### config.mk
export PLATFORM = asap7
export DESIGN_NAME = rtc_bcd_timekeeper
export DESIGN_NICKNAME = d
export VERILOG_FILES = /design/src/rtl/rtc_bcd_timekeeper.sv
export SDC_FILE = /design/constraint.sdc
export NUM_CORES = 1
export LEC_CHECK = 0
export ABC_AREA = 0
export BUFFER_PORTS_ARGS = -buffer_cell BUFx4_ASAP7_75t_R
export CAP_MARGIN = 30
export CORE_MARGIN = 2
export CORE_UTILIZATION = 55
export CORNER = WC
export CTS_CLUSTER_DIAMETER = 40
export DETAILED_ROUTE_END_ITERATION = 6
export GPL_TIMING_DRIVEN = 0
export HOLD_SLACK_MARGIN = 15.0
export PLACE_DENSITY = 0.8
export SETUP_SLACK_MARGIN = 30.0
export SLEW_MARGIN = 20
export SYNTH_ARGS = -nofsm -noshare
export SYNTH_HDL_FRONTEND = slang
export SYNTH_SLANG_ARGS = --single-unit
export TNS_END_PERCENT = 20
### constraint.sdc
# times in ps, capacitances in fF
create_clock -name clk_in -period 950 [get_ports clk_in]
set_clock_uncertainty 5 [all_clocks]
set_input_delay 190 -clock clk_in [delete_from_list [all_inputs] [get_ports clk_in]]
set_output_delay 190 -clock clk_in [all_outputs]
set_load 10 [all_outputs]
### src/rtl/rtc_bcd_timekeeper.sv
// rtc_bcd_timekeeper: BCD hh:mm:ss time-of-day counter advanced by a 1 Hz tick,
// with start/stop, clear, validated parallel load and optional 12-hour AM/PM counting.
module rtc_bcd_timekeeper #(
    parameter bit MODE_24H = 1'b1
) (
    input  logic       clk_in,
    input  logic       reset,
    input  logic       tick_1hz,
    input  logic       start,
    input  logic       stop,
    input  logic       clear,
    input  logic       load,
    input  logic [7:0] ld_hh,
    input  logic [7:0] ld_mm,
    input  logic [7:0] ld_ss,
    input  logic       ld_pm,
    output logic [7:0] hh,
    output logic [7:0] mm,
    output logic [7:0] ss,
    output logic       pm,
    output logic       running,
    output logic       min_pulse,
    output logic       hour_pulse,
    output logic       day_pulse,
    output logic       load_err
);
    typedef enum logic {HOLD, RUN} state_t;

    localparam logic [7:0] HH_RST = MODE_24H ? 8'h00 : 8'h12;

    state_t     state_q, state_d;
    logic [7:0] hh_q, hh_d, mm_q, mm_d, ss_q, ss_d;
    logic       pm_q, pm_d;
    logic       min_q, min_d, hour_q, hour_d, day_q, day_d, err_q, err_d;
    logic       ld_bad, s_wrap, m_wrap;

    // Two-digit BCD increment without wrap; callers handle the wrap points.
    function automatic logic [7:0] bcd_inc(input logic [7:0] v);
        return (v[3:0] == 4'd9) ? {v[7:4] + 4'd1, 4'd0} : {v[7:4], v[3:0] + 4'd1};
    endfunction

    assign ld_bad = (ld_ss[3:0] > 4'd9) || (ld_mm[3:0] > 4'd9) || (ld_hh[3:0] > 4'd9)
                 || (ld_ss[7:4] > 4'd5) || (ld_mm[7:4] > 4'd5)
                 || (MODE_24H ? (ld_hh > 8'h23) : (ld_hh == 8'h00 || ld_hh > 8'h12));
    assign s_wrap = (ss_q == 8'h59);
    assign m_wrap = (mm_q == 8'h59);

    always_comb begin
        state_d = state_q;
        hh_d    = hh_q;
        mm_d    = mm_q;
        ss_d    = ss_q;
        pm_d    = pm_q;
        min_d   = 1'b0;
        hour_d  = 1'b0;
        day_d   = 1'b0;
        err_d   = 1'b0;
        if (stop)
            state_d = HOLD;
        else if (start)
            state_d = RUN;
        if (clear) begin
            state_d = HOLD;
            hh_d    = HH_RST;
            mm_d    = 8'h00;
            ss_d    = 8'h00;
            pm_d    = 1'b0;
        end else if (load) begin
            err_d = ld_bad;
            if (!ld_bad) begin
                hh_d = ld_hh;
                mm_d = ld_mm;
                ss_d = ld_ss;
                pm_d = MODE_24H ? 1'b0 : ld_pm;
            end
        end else if (tick_1hz && state_q == RUN) begin
            ss_d  = s_wrap ? 8'h00 : bcd_inc(ss_q);
            min_d = s_wrap;
            if (s_wrap) begin
                mm_d   = m_wrap ? 8'h00 : bcd_inc(mm_q);
                hour_d = m_wrap;
            end
            if (s_wrap && m_wrap) begin
                if (MODE_24H) begin
                    hh_d  = (hh_q == 8'h23) ? 8'h00 : bcd_inc(hh_q);
                    day_d = (hh_q == 8'h23);
                end else begin
                    // 11->12 flips AM/PM; only the PM->AM flip is midnight.
                    hh_d  = (hh_q == 8'h12) ? 8'h01 : bcd_inc(hh_q);
                    pm_d  = (hh_q == 8'h11) ? ~pm_q : pm_q;
                    day_d = (hh_q == 8'h11) && pm_q;
                end
            end
        end
    end

    always_ff @(posedge clk_in) begin
        if (reset) begin
            state_q <= HOLD;
            hh_q    <= HH_RST;
            mm_q    <= 8'h00;
            ss_q    <= 8'h00;
            pm_q    <= 1'b0;
            min_q   <= 1'b0;
            hour_q  <= 1'b0;
            day_q   <= 1'b0;
            err_q   <= 1'b0;
        end else begin
            state_q <= state_d;
            hh_q    <= hh_d;
            mm_q    <= mm_d;
            ss_q    <= ss_d;
            pm_q    <= pm_d;
            min_q   <= min_d;
            hour_q  <= hour_d;
            day_q   <= day_d;
            err_q   <= err_d;
        end
    end

    assign hh         = hh_q;
    assign mm         = mm_q;
    assign ss         = ss_q;
    assign pm         = pm_q;
    assign running    = (state_q == RUN);
    assign min_pulse  = min_q;
    assign hour_pulse = hour_q;
    assign day_pulse  = day_q;
    assign load_err   = err_q;
endmodule

# Yosys cells after proc, flatten, opt, wreduce, memory -nomap -nowiden
# Cells that the tools add are included.
# classes
n_addsub	6
magnitude_cmp	6
n_eq_ne	7
n_mux	17
n_bitwise	4
n_reduce_logical	25
# ops
operator	n
$mux W8	17
$add A4 B1 Y4 const B	6
$eq A8 B7 Y1 const B	2
$eq A4 B4 Y1 const B	3
$gt A4 B4 Y1 const B	3
$reduce_or A5 Y1	2
$reduce_and A3 Y1	3
$reduce_bool A3 Y1	3
$eq A8 B6 Y1 const B	1
$gt A4 B3 Y1 const B	2
$gt A8 B6 Y1 const B	1
$reduce_and A4 Y1	2
$reduce_bool A2 Y1	3
$reduce_or A3 Y1	2
$logic_or A1 B1 Y1	5
$not A1 Y1	4
$reduce_or A4 Y1	1
$logic_and A1 B1 Y1	2
$ne A2 B2 Y1 const B	1
$reduce_and A2 Y1	1
$reduce_or A2 Y1	1
# word_totals
reg_bits	29
in_bits	32
out_inout_bits	30
elab_cells	76

# Logic depth before layout (Yosys ltp)
# Gate-level depths: netlist (run 1).
# logic_depth
ltp_word	8
ltp_mapped	8
ltp_nobuf	5

# Worst setup path before layout (run 1)
# OpenSTA, ideal clock, no wires.
# synth_timing
kind	in2reg
startpoint	input port ld_mm[7]
endpoint	register hh_q[3] (netlist: hh[3])
setup_ps	27.6
t_arrival_ps	508.0
required_ps	917.4
setup_slack_ps	409.4
cell_stages	8
n_path_buf	3
cell_sequence	OR4x1 > OR4x1 > OR2x2 > BUFx6f > BUFx12f > NAND2x1 > AO32x1 > BUFx2
# synth_via
elab_chain_cells	5
# synth_rtl
item	line_no	source
from (decl)	14	input logic [7:0] ld_mm,
$gt A4 B3 Y1	43	|| (ld_ss[7:4] > 4'd5) || (ld_mm[7:4] > 4'd5)
$logic_or A1 B1 Y1	43	
$logic_or A1 B1 Y1	44	|| (MODE_24H ? (ld_hh > 8'h23) : (ld_hh == 8'h00 || ld_hh > 8'h12));
$ne A2 B2 Y1 (no source line)	-	
$reduce_and A3 Y1 (no source line)	-	
to (signal assigned)	110	hh_q <= hh_d;
to (decl)	32	logic [7:0] hh_q, hh_d, mm_q, mm_d, ss_q, ss_d;
# Every way passes these cells.
# A chain may end at the register's enable or synchronous reset.

# Final worst setup path (run 1)
# layout_timing
startpoint	input port load
endpoint	register mm_q[4] (netlist: mm[4])
# layout_via
elab_chain_cells	2
# layout_rtl
item	line_no	source
from (decl)	12	input logic load,
$ne A2 B2 Y1 (no source line) (tied with other cells)	-	
$reduce_and A4 Y1 (no source line)	-	
to (signal assigned)	111	mm_q <= mm_d;
to (decl)	32	
# Several ways; a longest one is shown, not always the timed one.

==> results.ini, run 1 <==
[run_status]
run_status = finished, final reports clean

[power]
power.leakage_uw = 0.627
p_seq_share_pct = 42.2
p_int_uw = 52.1
ir_drop_uv = 775
pwr-share-clk_pct = 44.1
sw_frac_of_total_pct = 21.8
switching_power_uw = 14.7
powerDensity_mw_per_mm2 = 1670
p_comb_share_pct = 13.7

[clock_tree]
cts_buffer_depth = 2
cts_hold_buf = 0
cts_setup_buffers = 0
tritoncts = built
h-tree-depth = 2
cts-root-buf = BUFx2
numCtsBuffers = 5
clk_pin_slew_ps = 44
clock-sinks = 29
cts_resized = 0
worstSkewPairLatency_ps = 77

[floorplan]
core_area_sq_um = 54.7
die-area_sq_um = 134
initial_core_util_pct = 57.6
rows = 27
die_y_microns = 11.6
ios = 62
die_w_microns = 11.6

[setup_path]
critPathRequiredTime_ps = 1017
cp.arrival_ps = 591
setup.worst_path.end_class = flip-flop
crit_fanout = 10
path_class = in -> reg
start_kind = primary input

[synth]
ys_seq_area_share_pct = 26.9
synthArstFlopShare_pct = 0
ys_types = 39
synthFlopType = DFFHQNx1
yosys_register_bits = 29
syn_nets = 299
syn_avg_cell_area_sq_um = 0.118
synth_comb_area_leader = compound AO/OA/AOI/OAI gates
netlist_area_sq_um = 31.5
synth.most_common_cell = INVx1
yosys-top-cells-area = DFFHQNx1 27%, OA21x2 6.5%, INVx1 5.3%
synth-simple-area-share_pct = 24.9
synth_fa_ha_area_share_pct = 0
syn_inst = 267
yosys.area.top_type = DFFHQNx1
synth_top_area_share_pct = 26.9
synth_compound_area_share_pct = 33.2
synth_commonest_cells = 38 x INVx1, 29 x DFFHQNx1, 20 x BUFx2, 20 x OA21x2, 16 x OR3x1
yosysWarnings = 1
synth_xor_area_share_pct = 2.04

[routing]
drt_wl_total_microns = 772
dr_wl_m3_microns = 347
ant_nets = 0
wl_m4_microns = 86
wl_per_cell_microns = 1.99
m2_length_microns = 301
viasPerCell = 7.16
routed.top_layer = M5
vias = 2777
drc_errors = 0
drt_iter0_drc = 83
drt_pre_antenna_iters = 4

[global_routing]
grt_remaining_overflow = 0
grt_pass1_vias = 2506
grtUsageTotal_pct = 6.88
grt_pass1_wl_microns = 1230
grt_max_degree = 11

[sta]
slew_headroom_pct = 62.8
setup_viol = 0
period_share_pct = 55.1
drv_slew = 0
rsz0062_at_grt = false
worstMarginPinSlew_ps = 119
finalCriticalPeriod_ps = 523
tns_ps = 0
hold_violations = 0
max_freq_mhz = 1910

[place]
gp_congestion = 0.575
dp_hpwl_microns = 618
portBuffers = 59

[worst_hold_path]
hold_class = reg -> reg

[layout]
finish.net_count = 365
synthToLayoutAreaGrowth_pct = 28.0
diodes = 0
drive_gt1_share_pct = 46.1
final_util_pct = 73.6

[flow_run]
max_cap_viol_count = 0

==> final timing paths <==
kind,startpoint,cells past startpoint,slack [ps],to
worst min register to register,mm[3]$_SDFFE_PP0P_,1,103,mm[3]$_SDFFE_PP0P_
worst max-delay path,load,8,427,mm[4]$_SDFFE_PP0P_
worst max register to register,ss[0]$_SDFFE_PP0P_,6,491,mm[4]$_SDFFE_PP0P_
worst min-delay path,mm[3]$_SDFFE_PP0P_,1,103,mm[3]$_SDFFE_PP0P_
==> metal layers <==
| metal | vias to the layer above | track usage [%] |
|---|---|---|
| M3 | 202 | 12.9 |
| M1 | 1081 | - |
| M6 | 0 | 0 |
| M4 | 43 | 2.63 |
| M5 | 0 | 2.33 |
| M2 | 1451 | 15.6 |
| M7 | - | 0 |
==> cell type report <==
type	instances	area, sq um
Clock buffer	8	1.21
Buffer	27	2.39
Tie cell	1	0.0437
Tap cell	54	1.57
Multi-Input combinational cell	172	18.9
Sequential cell	29	8.46
Timing Repair Buffer	59	6.02
Inverter	38	1.66
Fill cell	332	14.4
==> state kept, by name, indices dropped and copies added, names as in the netlist <==
name        count
running         1
min_pulse       1
mm              8
hh              8
ss              8
day_pulse       1
hour_pulse      1
load_err        1
==> metrics by stage <==
stage	area (sq um)	setup slack, ps	hold WS, ps	std cells	total power (uW)
final	40.3	427	103	388	67.5
after global placement	39.1	348	102	380	38.9
after global routing	40.3	423	106	388	69.1
after floorplan	31.5	409	94.0	267	34.8
after detailed placement	39.1	346	102	380	38.9
after CTS	40.3	429	102	388	67.6
==> power by group through the flow <==
stage          sequential [uW]  combinational, uW  clock [uW]
2_1_floorplan             29.7               5.12           0
3_3_place_gp              29.7               9.20           0
3_5_place_dp              29.7               9.22           0
4_1_cts                   28.5               9.24        29.9
5_1_grt                   28.5               9.63        31.0
6_report                  28.5               9.25        29.7
==> kinds of logic (layout without fill, tap and decap cells) <==
group / count (synthesis) / after routing
flops: 29 / 29
simple gates: 85 / 85
other cells: 1 / 1
compound gates: 83 / 83
xor+xnor: 4 / 4
buf+inv: 65 / 132
==> worst max-delay path, cell delays in order <==
cell and delay (ps):
BUFx4 36, BUFx3 41, NOR2x1 23, AND5x1 95, AND4x2 78, NOR2x1 37
OA211x2 59, BUFx2 30
==> placed cells by master, fill, tap and decap left out, types with 2 or more instances in the layout <==
cell type	count
OR4x1	4
AO32x1	9
XOR2x2	3
OR2x2	5
AND3x1	13
AO221x1	4
AOI21x1	2
AND5x1	2
DFFHQNx1	29
AND2x2	11
OA21x2	20
BUFx4	59
BUFx3	4
BUFx2	25
OR3x1	16
AO21x1	10
AOI211x1	5
AND4x1	5
AND4x2	2
AOI22x1	4
AO22x1	8
INVx1	38
OA211x2	11
OA221x2	3
NAND2x1	9
AOI221x1	3
NOR2x1	14
BUFx10	2
Note: power is estimated with default switching activity, not from simulation.
==> run 2, diff against run 1 <==
--- a/config.mk
+++ b/config.mk
@@ -9,13 +9,13 @@
 export BUFFER_PORTS_ARGS = -buffer_cell BUFx4_ASAP7_75t_R
 export CAP_MARGIN = 30
 export CORE_MARGIN = 2
-export CORE_UTILIZATION = 55
+export CORE_UTILIZATION = 49
 export CORNER = WC
 export CTS_CLUSTER_DIAMETER = 40
 export DETAILED_ROUTE_END_ITERATION = 6
 export GPL_TIMING_DRIVEN = 0
 export HOLD_SLACK_MARGIN = 15.0
-export PLACE_DENSITY = 0.8
+export PLACE_DENSITY = 0.75
 export SETUP_SLACK_MARGIN = 30.0
 export SLEW_MARGIN = 20
 export SYNTH_ARGS = -nofsm -noshare
==> constraint.sdc (replaced) <==
# times in ps, capacitances in fF
create_clock -name clk_in -period 480 [get_ports clk_in]
set_clock_uncertainty 5 [all_clocks]
set_input_delay 96 -clock clk_in [delete_from_list [all_inputs] [get_ports clk_in]]
set_output_delay 96 -clock clk_in [all_outputs]
set_load 10 [all_outputs]
==> run 2 against run 1 <==
- final area shrank 0.47%
- die area grew 7.9%
- worst hold slack lost 41 ps
- flip-flop and latch count is the same
- sequential share of layout area grew 0.099 points
- routed wire length grew 4.1%
- core utilization shrank 9.1 points
- critical endpoint unchanged
- largest cell class unchanged
- highest routed layer unchanged
==> results.ini, run 2 (synthesis gave the netlist of run 1 again) <==
[setup_path]
path_class = reg -> reg
setup.worst_path.end_class = flip-flop
start_kind = flip-flop
cp.arrival_ps = 507  ; -84 ps
crit_fanout = 6  ; -4
critPathRequiredTime_ps = 551  ; -466 ps

[layout]
final_cell_mix = 59 x BUFx4, 36 x INVx1, 29 x DFFHQNx1
final_common_cell = BUFx4
drive_gt1_share_pct = 46.9  ; +0.76 points
synthToLayoutAreaGrowth_pct = 27.4
diodes = 0  ; unchanged
final_area_sq_um = 40.1  ; -0.47%
nFillCells = 356  ; +7.2%
finish.net_count = 366  ; +0.27%

[routing]
m2_length_microns = 305  ; +1.3%
drt_iter0_drc = 75  ; -9.6%
vias = 2735  ; -1.5%
viasPerCell = 6.96  ; -2.8%
ant_nets = 0  ; unchanged
drt_wl_total_microns = 804  ; +4.1%
wl_m4_microns = 80  ; -7.0%
wl_per_cell_microns = 2.05  ; +2.8%
dr_wl_m3_microns = 374  ; +7.8%
drc_errors = 0  ; unchanged
drt_pre_antenna_iters = 4  ; unchanged

[power]
p_int_uw = 86.0  ; +65%
sw_frac_of_total_pct = 25.3  ; +3.6 points
power.leakage_uw = 0.620  ; -1.1%
switching_power_uw = 29.4  ; +100%
powerDensity_mw_per_mm2 = 2890  ; +73%
ir_drop_uv = 975  ; +26%
p_seq_share_pct = 48.5  ; +6.3 points
total_power_uw = 116  ; +72%
p_comb_share_pct = 15.5  ; +1.8 points
pwr-share-clk_pct = 36.0  ; -8.1 points

[sta]
slew_headroom_pct = 62.9  ; +0.11 points
hold_violations = 0  ; unchanged
worstMarginPinSlew_ps = 119  ; -0.352 ps
rsz0062_at_grt = false
setup_viol = 0  ; unchanged
max_freq_mhz = 2290
finalCriticalPeriod_ps = 436
drv_slew = 0  ; unchanged
period_share_pct = 90.8

[clock_tree]
cts_hold_buf = 0  ; unchanged
clock-sinks = 29  ; unchanged
clk_pin_slew_ps = 47  ; +3 ps
worstSkewPairLatency_ps = 76  ; about the same
tritoncts = built
cts_buffer_depth = 2  ; unchanged
h-tree-depth = 2  ; unchanged
cts-root-buf = BUFx2
numCtsBuffers = 5  ; unchanged

[global_routing]
grt_remaining_overflow = 0  ; unchanged
grt_pass1_vias = 2504  ; -0.080%
grt_max_degree = 11  ; unchanged
grtUsageTotal_pct = 6.66  ; -0.22 points
grt_pass1_wl_microns = 1280  ; +4.5%

[floorplan]
initial_core_util_pct = 50.7  ; -6.9 points
ios = 62  ; unchanged
die-area_sq_um = 144  ; +7.9%
core_area_sq_um = 62.2  ; +14%
die_y_microns = 12.0  ; +3.9%
die_w_microns = 12.0  ; +3.9%
rows = 29  ; +7.4%

[run_status]
run_status = finished, final reports clean

[place]
gp_congestion = 0.544  ; -5.4%
placed_cell_area_sq_um = 39.2  ; +0.37%
portBuffers = 59  ; unchanged
dp_hpwl_microns = 635  ; +2.7%

[flow_run]
max_cap_viol_count = 0  ; unchanged

[worst_hold_path]
hold_class = in -> reg

-- run 2: routing by layer --
layer	global-route usage, %	up-vias	part of all wire (%)
M1	-	1083	-
M2	14.3	1424	38
M3	12.9	188	47
M4	2.48	40	10
M5	2.77	0	5.3
M6	0	0	0
M7	0	-	0
-- run 2: power groups by stage --
stage	Clock [uW]	Sequential [uW]	Combinational [uW]
after floorplan	0	58.7	9.78
after global routing	44.1	56.3	18.6
after detailed placement	0	58.7	17.8
final	41.8	56.3	17.9
after global placement	0	58.8	17.8
after CTS	42.2	56.3	17.9
-- run 2: worst paths after layout --
kind,end,start,slack [ps],cells after the start
worst min-delay path,mm[0]$_SDFFE_PP0P_,ld_mm[0],62,3
worst max-delay path,mm[4]$_SDFFE_PP0P_,ss[4]$_SDFFE_PP0P_,44,6
worst min register to register,mm[3]$_SDFFE_PP0P_,mm[3]$_SDFFE_PP0P_,105,1
worst max register to register,mm[4]$_SDFFE_PP0P_,ss[4]$_SDFFE_PP0P_,44,6
-- run 2: through the flow --
stage               setup slack, ps  TNS [ps]  hold slack, ps  utilization (%)  cells
global route                   30.8         0            57.8             64.5    393
floorplan                      32.4         0            94.0                -    267
global placement              -27.6      -142             101             63.1    384
CTS                            43.1         0            59.4             64.5    393
detailed placement            -26.1      -138             102             63.1    384
finish                         44.2         0            61.7             64.5    393
-- run 2: what timing repair did --
item                                   in CTS  in global routing
resized for setup                           0                  0
setup buffers                               1                  0
setup endpoints to repair                   2                  0
endpoints found under the hold margin       0                  0
-- run 2: final cells by class --
class / instances / area, sq um / area share, %
tap: 58 / 1.69 / 4.22
multi-input combinational: 172 / 18.9 / 47.2
sequential: 29 / 8.46 / 21.1
clock buffer: 8 / 0.802 / 2.00
timing repair buffer: 60 / 6.09 / 15.2
inverter: 38 / 1.69 / 4.22
buffer: 27 / 2.39 / 5.96
tie: 1 / 0.0437 / 0.109
-- run 2: worst max-delay path, stage by stage (launching register included) --
cell	delay (ps)
DFFHQNx1	119
INVx2	31
AND4x1	78
AND4x2	77
NOR2x1	36
OA211x2	58
BUFx2	30
